$ cat src/rtl/debounce_bit.sv
// One switch bit: two-flop synchroniser, stability counter, debounced value
// and a sticky change flag that a clear pulse cannot override on the same edge.
module debounce_bit #(
  parameter int STABLE_CYCLES = 50000,
  parameter int CNT_W         = $clog2(STABLE_CYCLES + 1)
) (
  input  logic clock,
  input  logic reset_n,
  input  logic raw_i,
  input  logic clear_i,
  output logic deb_o,
  output logic chg_o
);

  localparam logic [CNT_W-1:0] CNT_LAST = CNT_W'(STABLE_CYCLES - 1);

  logic             s1_q, s2_q;
  logic             deb_q, deb_d;
  logic             chg_q, chg_d;
  logic [CNT_W-1:0] cnt_q, cnt_d;

  always_ff @(posedge clock or negedge reset_n) begin
    if (!reset_n) begin
      s1_q  <= 1'b0;
      s2_q  <= 1'b0;
      deb_q <= 1'b0;
      chg_q <= 1'b0;
      cnt_q <= '0;
    end else begin
      s1_q  <= raw_i;
      s2_q  <= s1_q;
      deb_q <= deb_d;
      chg_q <= chg_d;
      cnt_q <= cnt_d;
    end
  end

  // Any sample agreeing with the debounced value restarts the stability window.
  always_comb begin
    deb_d = deb_q;
    cnt_d = cnt_q;
    chg_d = clear_i ? 1'b0 : chg_q;
    if (s2_q == deb_q) begin
      cnt_d = '0;
    end else if (cnt_q == CNT_LAST) begin
      deb_d = s2_q;
      cnt_d = '0;
      chg_d = 1'b1;
    end else begin
      cnt_d = cnt_q + CNT_W'(1);
    end
  end

  assign deb_o = deb_q;
  assign chg_o = chg_q;

endmodule

$ cat src/rtl/switch_debouncer.sv
// Synchronises and debounces the board slide switches for the memory-mapped
// switch read path, with sticky per-bit change flags for software polling.
module switch_debouncer #(
  parameter int WIDTH         = 16,
  parameter int STABLE_CYCLES = 50000,
  parameter int CNT_W         = $clog2(STABLE_CYCLES + 1)
) (
  input  logic             clock,
  input  logic             reset_n,
  input  logic [WIDTH-1:0] switches_raw,
  input  logic             clear_changes,
  output logic [WIDTH-1:0] switches,
  output logic [WIDTH-1:0] changed,
  output logic             any_change
);

  for (genvar g = 0; g < WIDTH; g++) begin : g_bit
    debounce_bit #(
      .STABLE_CYCLES (STABLE_CYCLES),
      .CNT_W         (CNT_W)
    ) u_bit (
      .clock   (clock),
      .reset_n (reset_n),
      .raw_i   (switches_raw[g]),
      .clear_i (clear_changes),
      .deb_o   (switches[g]),
      .chg_o   (changed[g])
    );
  end

  assign any_change = |changed;

endmodule

$ cat config.mk
export PLATFORM = ihp-sg13g2
export DESIGN_NAME = switch_debouncer
export DESIGN_NICKNAME = d
export VERILOG_FILES = /design/src/rtl/debounce_bit.sv /design/src/rtl/switch_debouncer.sv
export SDC_FILE = /design/constraint.sdc
export NUM_CORES = 1
export LEC_CHECK = 0
export ABC_AREA = 1
export BUFFER_PORTS_ARGS = -buffer_cell sg13g2_buf_2
export CAP_MARGIN = 30
export CORE_MARGIN = 20
export CORE_UTILIZATION = 45
export CTS_BUF_LIST = sg13g2_buf_16
export DETAILED_ROUTE_END_ITERATION = 10
export PLACE_DENSITY = 0.61
export SLEW_MARGIN = 10
export SYNTH_ARGS = -nofsm -noshare
export SYNTH_HDL_FRONTEND = slang
export SYNTH_SLANG_ARGS = --single-unit
$ cat constraint.sdc
create_clock -name clock -period 1.49 [get_ports clock]
set_input_delay 0.149 -clock clock [delete_from_list [all_inputs] [get_ports clock]]
set_output_delay 0.149 -clock clock [all_outputs]
set_load 0.02 [all_outputs]
==> summary.md, run 1 <==
| Metric | Value |
|---|---|
| Status | completed |
| P_leak | approximately 1800 nW |
| Number of global-route vias before repair | approximately 10,000 |
| Drt pass-1 iters | 4 |
| Total Nets Final | between 1,500 and 2,000 |
| DR vias/cell | around 5.8 |
| Area delta synth->final | 16.63% |
| Least-Margin Pin Slew | between 300 and 400 ps |
| Clock slew at reported path FFs | 20 ps |
| CP Data Arrival Time | around 1600 ps |
| CP Launch Type | register |
| Via count | between 10,000 and 15,000 |
| Final Hold Violating Endpoints | 0 |
| Starting DRC count in detailed routing | ~340 |
| Core ar. | roughly 56,000 um^2 |
| ANT cells | 0 |
| Worst endpoint required time | 1630 ps |
| RSZ-0062 raised after global routing | yes |
| CTS Buf Count | 49 |
| Most frequent cells in the layout | dfrbpq_1 (307), nor2_1 (286), inv_1 (231), nor3_1 (229), buf_1 (161) |
| Clock Skews | about 5 ps |
| Total grt overflow | 0 |
| HPWL Detailed | roughly 28,000 um |
| Clk buf depth | 3 |
| IO Count | 52 |
| Initial antenna violation count | 0 |
| Row cnt | just over 60 |
| Root Driver | buf_16 |
| CTS sink count | between 300 and 400 |
| PD cells | ~650 nW/um^2 |
| Max-fanout violation count | 0 |
| Peak Freq | a little under 0.7 GHz |
| Post-synthesis sequential area ratio | about three fifths |
| Htree depth | 3 |
| Dpl cells | roughly 1,700 |
| Commonest non-fill, non-tap cell in the layout | dfrbpq_1 |
| Synthesized cell area | roughly 26,000 um^2 |
| GRT Util Overall | under 10% |
| Yosys reg bits | 320 |
| WL per Instance | 21.51 um |
| CTS tree | done |
| Non-filler cells, final | 1,785 |
| Synthesized net count | 1,548 |
| Fin. max-slew vios | 0 |
| Die Span X | between 200 and 300 um |
| Die height | between 200 and 300 um |
| Maximum vdd ir drop | between 9 and 10 mV |
| Setup TNS | 0 ps |
| First-pass GRT wire length | roughly 62,000 um |
| Full die area | between 70,000 and 80,000 um^2 |
| Tap cells | 0 |
| CP endpoint kind | register |
| Yosys Warn Count | 1 |
| Post-Route WL | roughly 38,000 um |
| Setup violations, final | 0 |
| Min cycle time layout | around 1500 ps |
| Maxcap violations | 0 |
| Period utilisation layout | 97.34% |
| Share of layout cells above drive strength 1 | between 10% and 20% |
| Critical path class | reg -> reg |
| Pin count of the biggest net entering global routing | 9 |
| Critical Path Fanout Max | 4 |
| Initial Utilization | roughly 46% |
| Drt drc | 0 |
| Port bufs | about 50 |
| Mean post-synth cell area | 16.80 um^2 |
| Worst min path class | in -> reg |
| Synth cell types | 25 |
| ANT nets after route | 0 |
| Cell count after synthesis | approximately 1,500 |
| Clock latency on the worst-skew pair | 260 ps |
| GPL Wtd Cong | between 0.4 and 0.5 |
| Slew HR | roughly 84% |
[cell families after synthesis]
logic type	synth area share, %
AO/OA/AOI/OAI	1.130
AND/OR/NAND/NOR	29.34
flip-flops	61.03
buffers and inverters	6.350
XOR/XNOR	1.017
multiplexers	1.130
[report_power, final]
group / internal (W) / total (W) / switching [W]
clock: 0.00478 / 0.00722 / 0.00243
sequential: 0.0118 / 0.0118 / 0.0000498
combinational: 0.000129 / 0.000376 / 0.000247
total: 0.0167 / 0.0194 / 0.00273
[layer usage]
| layer | routed length, um | track usage [%] | vias up | part of all wire (%) |
|---|---|---|---|---|
| Metal1 | - | - | 5687 | - |
| Metal2 | 21270 | 15.38 | 4635 | 55 |
| Metal3 | 16810 | 10.52 | 73 | 44 |
| Metal4 | 313 | 0 | 0 | 0.82 |
| Metal5 | 0 | 0 | - | 0 |
[synthesized netlist by cell type]
| cell | instances | area share [%] |
|---|---|---|
| nand4_1 | 28 | 1.2 |
| mux2_1 | 16 | 1.1 |
| or3_1 | 1 | 0.049 |
| a21oi_1 | 12 | 0.42 |
| nand3_1 | 41 | 1.4 |
| nor3_1 | 243 | 8.6 |
| and3_1 | 1 | 0.049 |
| nor2b_1 | 9 | 0.32 |
| nand2b_2 | 1 | 0.057 |
| nor3_2 | 29 | 1.8 |
| and2_1 | 7 | 0.25 |
| inv_1 | 237 | 5.0 |
| nand2b_1 | 9 | 0.32 |
| nand2_2 | 23 | 0.97 |
| xor2_1 | 16 | 0.90 |
| nor2_1 | 292 | 8.3 |
| nor4_1 | 29 | 1.2 |
| xnor2_1 | 2 | 0.11 |
| nand2_1 | 115 | 3.2 |
| o21ai_1 | 20 | 0.71 |
| dfrbpq_1 | 320 | 61 |
| nor2_2 | 9 | 0.38 |
| nor2b_2 | 20 | 0.99 |
| nor4_2 | 2 | 0.17 |
| buf_1 | 47 | 1.3 |
[flip-flops by register name (all words and copies together), names as in the netlist]
name and count:
g_bit.u_bit.chg_o 16, g_bit.u_bit.cnt_q 256, g_bit.u_bit.deb_o 16, g_bit.u_bit.s1_q 16, g_bit.u_bit.s2_q 16
[critical path: stages, from the launching register on]
cell,delay [ps]
dfrbpq_2,190
nand3_1,120
nor2b_2,100
nand2_2,70
nor2_2,90
nand2_2,80
nor3_2,110
nand3_1,160
nor3_2,160
nand2_2,90
inv_2,40
buf_1,80
nor3_2,30
[area by class of cell]
cell class              count  area (um^2)
inverters                 237         1301
flip-flops and latches    320        15700
clock buffers              49         2223
multi-input cells         925         8568
fillers                  2992        25950
repair buffers            254         2168
[path summary, 6_finish.rpt]
| kind | start | end | slack (ps) | cells after the start |
|---|---|---|---|---|
| hold reg to reg | g_bit[7].u_bit.s1_q | g_bit[7].u_bit.s2_q | 190 | 0 |
| max in group asynchronous | reset_n | g_bit[12].u_bit.cnt_q[14] | 700 | 4 |
| setup reg to reg | g_bit[9].u_bit.cnt_q[0] | g_bit[9].u_bit.cnt_q[14] | 40 | 12 |
| setup / recovery | g_bit[9].u_bit.cnt_q[0] | g_bit[9].u_bit.cnt_q[14] | 40 | 12 |
| min in group asynchronous | reset_n | g_bit[10].u_bit.cnt_q[13] | 280 | 2 |
| hold / removal | clear_changes | g_bit[9].u_bit.chg_o | 90 | 2 |
[what timing repair did]
action,CTS,global route
endpoints found under the hold margin,16,0
endpoints found under the setup margin,0,35
setup buffers,0,61
gates resized for setup,0,58
hold buffers,16,0
[through the flow]
step                      hold slack, ps  total power, W  utilization (%)  setup WS (ps)  instance area, um^2
after floorplan                    181.2         0.01201                -          153.6                25690
after global placement             184.4         0.01223            47.93          97.26                26800
after detailed placement           184.2         0.01223            47.95          23.20                26810
after CTS                          63.89         0.01949            52.39          15.97                29290
after global routing               73.38         0.01988            53.59         -101.5                29960
final                              90.03         0.01940            53.59          39.69                29960
Note: power is estimated with default switching activity, not from simulation.
==> inputs of run 2 (changes only) <==
--- a/config.mk
+++ b/config.mk
@@ -12,7 +12,8 @@
 export CORE_UTILIZATION = 45
 export CTS_BUF_LIST = sg13g2_buf_16
 export DETAILED_ROUTE_END_ITERATION = 10
-export PLACE_DENSITY = 0.61
+export GPL_TIMING_DRIVEN = 0
+export PLACE_DENSITY = 0.63
 export SLEW_MARGIN = 10
 export SYNTH_ARGS = -nofsm -noshare
 export SYNTH_HDL_FRONTEND = slang
==> constraint.sdc (replaced) <==
create_clock -name clock -period 1.28 [get_ports clock]
set_input_delay 0.128 -clock clock [delete_from_list [all_inputs] [get_ports clock]]
set_output_delay 0.128 -clock clock [all_outputs]
set_load 0.02 [all_outputs]
==> run 2 against run 1 <==
  * The flow now finishes with violations (setup timing)
  * First-iteration DRC count rose by 40%
  * Wire length rose by 15%
  * Core utilization rose by 4.7 points
  * Flip-flop and latch count did not move
  * Clock power rose by 16%
  * Non-clock buffer count rose by 255
  * Final area rose by 8.9%
  * Total power rose by 17%
  * Global-route usage rose by 0.97 points
  * Maximum frequency rose by 2.7%
  * Critical path type unchanged
  * Critical endpoint is now g_bit[3].u_bit.cnt_q[15]
  * Highest routed layer unchanged
==> summary.md, run 2 (synthesis results as in run 1) <==
| Metric | Value |
|---|---|
| Status | finished with violations |
| Failing checks | setup timing |
| Die height | 278.9 um (unchanged) |
| ANT nets after route | 0 (unchanged) |
| Root Driver | buf_16 |
| GRT Util Overall | 7.323% (+0.97 points) |
| Maxcap violations | 0 (unchanged) |
| Setup TNS | -1823 ps (-1823 ps) |
| Min cycle time layout | 1412 ps (-38.61 ps) |
| Largest register FFs | 256 (unchanged) |
| Fin worst setup slack | -131.7 ps (-171.4 ps) |
| Peak Freq | 0.7084 GHz (+2.7%) |
| Fill cells | 2,901 (-3.0%) |
| Number of global-route vias before repair | 11,593 (+11%) |
| Critical Path Fanout Max | 3 (-1) |
| Final Hold Violating Endpoints | 0 (unchanged) |
| Clock Skews | 7.810 ps (+2.678 ps) |
| Full die area | 77,790 um^2 (unchanged) |
| Tap cells | 0 (unchanged) |
| Crit path launch | g_bit[3].u_bit.cnt_q[1] |
| Hold Slack | 157.8 ps (+67.81 ps) |
| Fin util | 58.33% (+4.7 points) |
| CP Launch Type | register |
| RSZ-0062 raised after global routing | yes |
| Total grt overflow | 0 (unchanged) |
| CTS tree | done |
| Reg2Reg Setup Slack | -130 ps (-170 ps) |
| Die Span X | 278.9 um (unchanged) |
| Critical R2R Launch | g_bit[3].u_bit.cnt_q[1] |
| Starting DRC count in detailed routing | 479 (+40%) |
| Period utilisation layout | 110.3% (+13 points) |
| CTS Buf Count | 49 (unchanged) |
| Core ar. | 55,910 um^2 (unchanged) |
| DR vias/cell | 5.640 (-3.2%) |
| HPWL Detailed | 28,760 um (+3.3%) |
| HP Start | clear_changes |
| Critical path class | reg -> reg |
| CTS sink count | 320 (unchanged) |
| Initial Utilization | 45.94% (unchanged) |
| Non-filler cells, final | 2,040 (+14%) |
| Post-Route WL | 44,130 um (+15%) |
| ANT cells | 0 (unchanged) |
| Setup violations, final | 39 (+39) |
| Total Nets Final | 2,061 (+14%) |
| WL per Instance | 21.63 um (+0.56%) |
| CP endpoint kind | register |
| Drt drc | 0 (unchanged) |
| Slew HR | 87.88% (+3.4 points) |
| Clk buf depth | 3 (unchanged) |
| Worst slack, placed | -278.2 ps (-301.4 ps) |
| Drt pass-1 iters | 4 (unchanged) |
| Area delta synth->final | 26.97% |
| Via count | 11,505 (+11%) |
| Pin count of the biggest net entering global routing | 9 (unchanged) |
| Row cnt | 62 (unchanged) |
| Most frequent cells in the layout | buf_1 (397), dfrbpq_1 (289), nor2_1 (240), inv_1 (206), nor3_1 (187) |
| Share of layout cells above drive strength 1 | 22.16% (+7.2 points) |
| P_leak | 1652 nW (-8.1%) |
| Fin. max-slew vios | 0 (unchanged) |
| Port bufs | 51 (unchanged) |
| Worst min path class | in -> reg |
| PD cells | 694.0 nW/um^2 (+7.2%) |
| Initial antenna violation count | 0 (unchanged) |
| Worst endpoint required time | 1410 ps (-220 ps) |
| First-pass GRT wire length | 70,690 um (+15%) |
| IO Count | 52 (unchanged) |
| Largest Register | g_bit.u_bit.cnt_q |
| CP Data Arrival Time | 1550 ps (-40 ps) |
| Htree depth | 3 (unchanged) |
| Maximum vdd ir drop | 11.60 mV (+28%) |
| Max-fanout violation count | 0 (unchanged) |
| GPL Wtd Cong | 0.4695 (about the same) |
| Clock latency on the worst-skew pair | 260 ps (about the same) |
| Commonest non-fill, non-tap cell in the layout | buf_1 |
| Clock slew at reported path FFs | 20 ps (about the same) |
| Dpl cells | 1,653 (-0.36%) |
| Least-Margin Pin Slew | 304.0 ps (-86.18 ps) |
-- run 2: worst paths after layout --
check                                            to  depth (start not counted)
max reg2reg                g_bit[3].u_bit.cnt_q[15]                         13
min reg2reg                     g_bit[0].u_bit.s2_q                          0
max in group asynchronous     g_bit[14].u_bit.deb_o                          5
min                            g_bit[5].u_bit.chg_o                          4
min in group asynchronous  g_bit[7].u_bit.cnt_q[10]                          3
max                        g_bit[3].u_bit.cnt_q[15]                         13
-- run 2: report_power, final --
group	switching (W)	internal [W]
registers	0.0000533	0.0137
clock network	0.00281	0.00557
logic	0.000331	0.000175
total	0.00319	0.0194
-- run 2: stage by stage --
| stage | instance area (um^2) | total power, W |
|---|---|---|
| global placement | 26200 | 0.01432 |
| global route | 32610 | 0.02315 |
| finish | 32610 | 0.02263 |
| detailed placement | 26730 | 0.01424 |
| CTS | 31710 | 0.02271 |
| floorplan | 25730 | 0.01398 |
-- run 2: worst max-delay path, stage by stage, from the launching register on --
cell	delay, ps
dfrbpq_2	190
nand3_1	130
nor2b_2	90
nand2_2	70
nor2_2	60
buf_1	80
nand2_2	50
nor3_2	90
nand3_1	140
nor3_2	130
nand2_2	80
buf_1	80
nor2_2	50
nor3_2	40
-- run 2: what timing repair did --
action                                  CTS  global route
hold buffers                             17             0
setup buffers                           304           109
pin swaps                               111           138
endpoints found under the setup margin   73           169
endpoints found under the hold margin    18             0
gates resized for setup                  94           158
-- run 2: layer usage --
layer | part of all wire [%] | wire [um] | GRT usage, %
Metal2 | 57 | 25360 | 19.23
Metal3 | 40 | 17580 | 10.81
Metal4 | 2.7 | 1188 | 0.1498
Metal5 | 0 | 0 | 0
-- run 2: layout make-up --
cell class	instances	area (um^2)	share of cell area, %
Sequential cell	320	15730	48.24
Multi-Input combinational cell	925	9221	28.27
Timing Repair Buffer	462	3739	11.47
Clock buffer	49	2223	6.815
Inverter	237	1357	4.161
Buffer	47	341.1	1.046
==> inputs of run 3 (changes only) <==
--- a/config.mk
+++ b/config.mk
@@ -13,7 +13,7 @@
 export CTS_BUF_LIST = sg13g2_buf_16
 export DETAILED_ROUTE_END_ITERATION = 10
 export GPL_TIMING_DRIVEN = 0
-export PLACE_DENSITY = 0.63
+export PLACE_DENSITY = 0.68
 export SLEW_MARGIN = 10
 export SYNTH_ARGS = -nofsm -noshare
 export SYNTH_HDL_FRONTEND = slang
==> run 3 against run 2 <==
  * The run still ends with setup timing unresolved
  * Worst hold slack worse by 100 ps
  * Count of clock-buffer cells in the layout is the same
  * Sequential power hardly changed
  * Final area grew 0.84%
  * Critical path depth is 1 lower
  * Critical path type unchanged
  * Largest cell class unchanged
  * Largest power group unchanged
  * Highest routed layer unchanged
==> summary.md, run 3 (synthesis results as in run 1) <==
| Metric | Value |
|---|---|
| Critical path class | reg -> reg |
| Worst slack, placed | -340.0 ps (-61.80 ps) |
| Maxcap violations | 0 (unchanged) |
| P_leak | 1659 nW (+0.45%) |
| Drt drc | 0 (unchanged) |
| Clock latency on the worst-skew pair | 260 ps (about the same) |
| Combinational share of power | 2.3% (about the same) |
| Die Span X | 278.9 um (unchanged) |
| Root Driver | buf_16 |
| GRT Util Overall | 7.697% (+0.37 points) |
| Fill cells | 2,780 (-4.2%) |
| Maximum vdd ir drop | 12.56 mV (+8.3%) |
| Htree depth | 3 (unchanged) |
| Port bufs | 51 (unchanged) |
| Dpl cells | 1,656 (+0.18%) |
| Number of global-route vias before repair | 12,030 (+3.8%) |
| Worst endpoint required time | 1400 ps (about the same) |
| Final Hold Violating Endpoints | 0 (unchanged) |
| Via count | 11,861 (+3.1%) |
| Peak Freq | 0.7104 GHz (+0.29%) |
| Full die area | 77,790 um^2 (unchanged) |
| Fin util | 58.82% (+0.49 points) |
| Most frequent cells in the layout | buf_1 (422), dfrbpq_1 (286), nor2_1 (236), inv_1 (194), nor3_1 (186) |
| ANT cells | 0 (unchanged) |
| Least-Margin Pin Slew | 318.7 ps (+14.70 ps) |
| Period utilisation layout | 110.0% (-0.32 points) |
| IO Count | 52 (unchanged) |
| Pwr Total | 0.02267 W (+0.16%) |
| Tap cells | 0 (unchanged) |
| Pin count of the biggest net entering global routing | 9 (unchanged) |
| Clock slew at reported path FFs | 20 ps (about the same) |
| Share of layout cells above drive strength 1 | 23.02% (+0.86 points) |
| Status | finished with violations |
| Largest register FFs | 256 (unchanged) |
| Commonest non-fill, non-tap cell in the layout | buf_1 |
| WL per Instance | 22.27 um (+2.9%) |
| Switching Power | 0.003223 W (+0.90%) |
| CTS Buf Count | 49 (unchanged) |
| Die height | 278.9 um (unchanged) |
| Sw frac | 14.22% (+0.10 points) |
| Final Cell Area | 32,890 um^2 (+0.84%) |
| Placed cell area | 26,750 um^2 (about the same) |
| CTS sink count | 320 (unchanged) |
| Slew HR | 87.29% (-0.59 points) |
| Clk buf depth | 3 (unchanged) |
| Initial antenna violation count | 0 (unchanged) |
| Max-fanout violation count | 0 (unchanged) |
| Worst min path class | in -> reg |
| Starting DRC count in detailed routing | 532 (+11%) |
| Clock Skews | 4.737 ps (-3.073 ps) |
| Total Nets Final | 2,089 (+1.4%) |
| Fin worst setup slack | -127.6 ps (+4.101 ps) |
| GPL Wtd Cong | 0.4814 (+2.5%) |
| Non-filler cells, final | 2,068 (+1.4%) |
| Row cnt | 62 (unchanged) |
| Pint | 0.01945 W (about the same) |
| Largest Register | g_bit.u_bit.cnt_q |
| Min cycle time layout | 1408 ps (-4.101 ps) |
| Fin. max-slew vios | 0 (unchanged) |
| Post-Route WL | 46,050 um (+4.4%) |
| First-pass GRT wire length | 74,160 um (+4.9%) |
| CP Data Arrival Time | 1530 ps (-20 ps) |
| PD cells | 689.3 nW/um^2 (-0.67%) |
| Core ar. | 55,910 um^2 (unchanged) |
| DR vias/cell | 5.735 (+1.7%) |
| HPWL Detailed | 28,800 um (+0.15%) |
| RSZ-0062 raised after global routing | yes |
| Total grt overflow | 0 (unchanged) |
| Setup violations, final | 44 (+13%) |
| Failing checks | setup timing |
| ANT nets after route | 0 (unchanged) |
| Sequential power share | 60.7% (about the same) |
| Clk network pwr share | 37.1% (about the same) |
| Initial Utilization | 45.94% (unchanged) |
| CTS tree | done |
| Area delta synth->final | 28.04% |
| Critical Path Fanout Max | 3 (unchanged) |
| Drt pass-1 iters | 5 (+1) |
| CP Launch Type | register |
| CP endpoint kind | register |
==> run 3: cell types whose count changed in the layout (fill, tap and decap cells not counted), sizes merged <==
cell,delta
dlygate4sd3,-1
buf,+29
==> run 3: timing repair <==
action / in CTS / in global routing
setup buffers: 375 / 120
endpoints found under the hold margin: 16 / 0
setup endpoints to repair: 71 / 171
hold buffers: 16 / 0
resized for setup: 88 / 194
pin swaps: 103 / 144
==> run 3: critical path: stages, from the launching register on <==
cell	delay (ps)
dfrbpq_2	190
nand3_1	130
nor2b_2	90
nand2_2	80
nor2b_2	70
nand2_2	80
nor3_2	90
nand3_1	140
nor2_2	110
nand2_2	90
nor2_2	80
nor2_1	50
nor3_1	80
==> run 3: metrics by stage <==
| step | TNS [ps] | hold slack (ps) |
|---|---|---|
| floorplan | -260.0 | 160.2 |
| global placement | -934470 | 184.8 |
| detailed placement | -14080 | 184.2 |
| CTS | -2516 | 20.06 |
| global route | -8864 | 27.05 |
| finish | -2082 | 55.98 |
==> run 3: worst paths after layout <==
kind,start,endpoint,slack (ps),depth (start not counted)
setup / recovery,g_bit[13].u_bit.cnt_q[1],g_bit[13].u_bit.cnt_q[15],-130,12
hold / removal,clear_changes,g_bit[9].u_bit.chg_o,60,2
setup reg to reg,g_bit[13].u_bit.cnt_q[1],g_bit[13].u_bit.cnt_q[15],-130,12
hold reg to reg,g_bit[8].u_bit.s1_q,g_bit[8].u_bit.s2_q,190,0
max in group asynchronous,reset_n,g_bit[12].u_bit.chg_o,200,5
min in group asynchronous,reset_n,g_bit[1].u_bit.s2_q,430,3
==> run 3: area by class of cell <==
class / instances / area (um^2) / area share, %
Sequential cell: 320 / 15740 / 47.85
Multi-Input combinational cell: 925 / 9248 / 28.12
Inverter: 237 / 1383 / 4.204
Timing Repair Buffer: 490 / 3955 / 12.03
Buffer: 47 / 341.1 / 1.037
Clock buffer: 49 / 2223 / 6.758
==> run 3: power by group through the flow <==
stage,registers [W],logic [W],clock network [W]
2_1_floorplan,0.0138,0.000149,0
3_3_place_gp,0.0140,0.000335,0
3_5_place_dp,0.0138,0.000404,0
4_1_cts,0.0137,0.000481,0.00849
5_1_grt,0.0138,0.000581,0.00883
6_report,0.0138,0.000518,0.00840
==> run 3: per-layer routing <==
metal	GRT usage, %	vias up	wire length [um]
Metal2	20.63	5336	26460
Metal3	10.92	258	17970
Metal4	0.2995	0	1618
Metal1	-	6267	-
Metal5	0	-	0
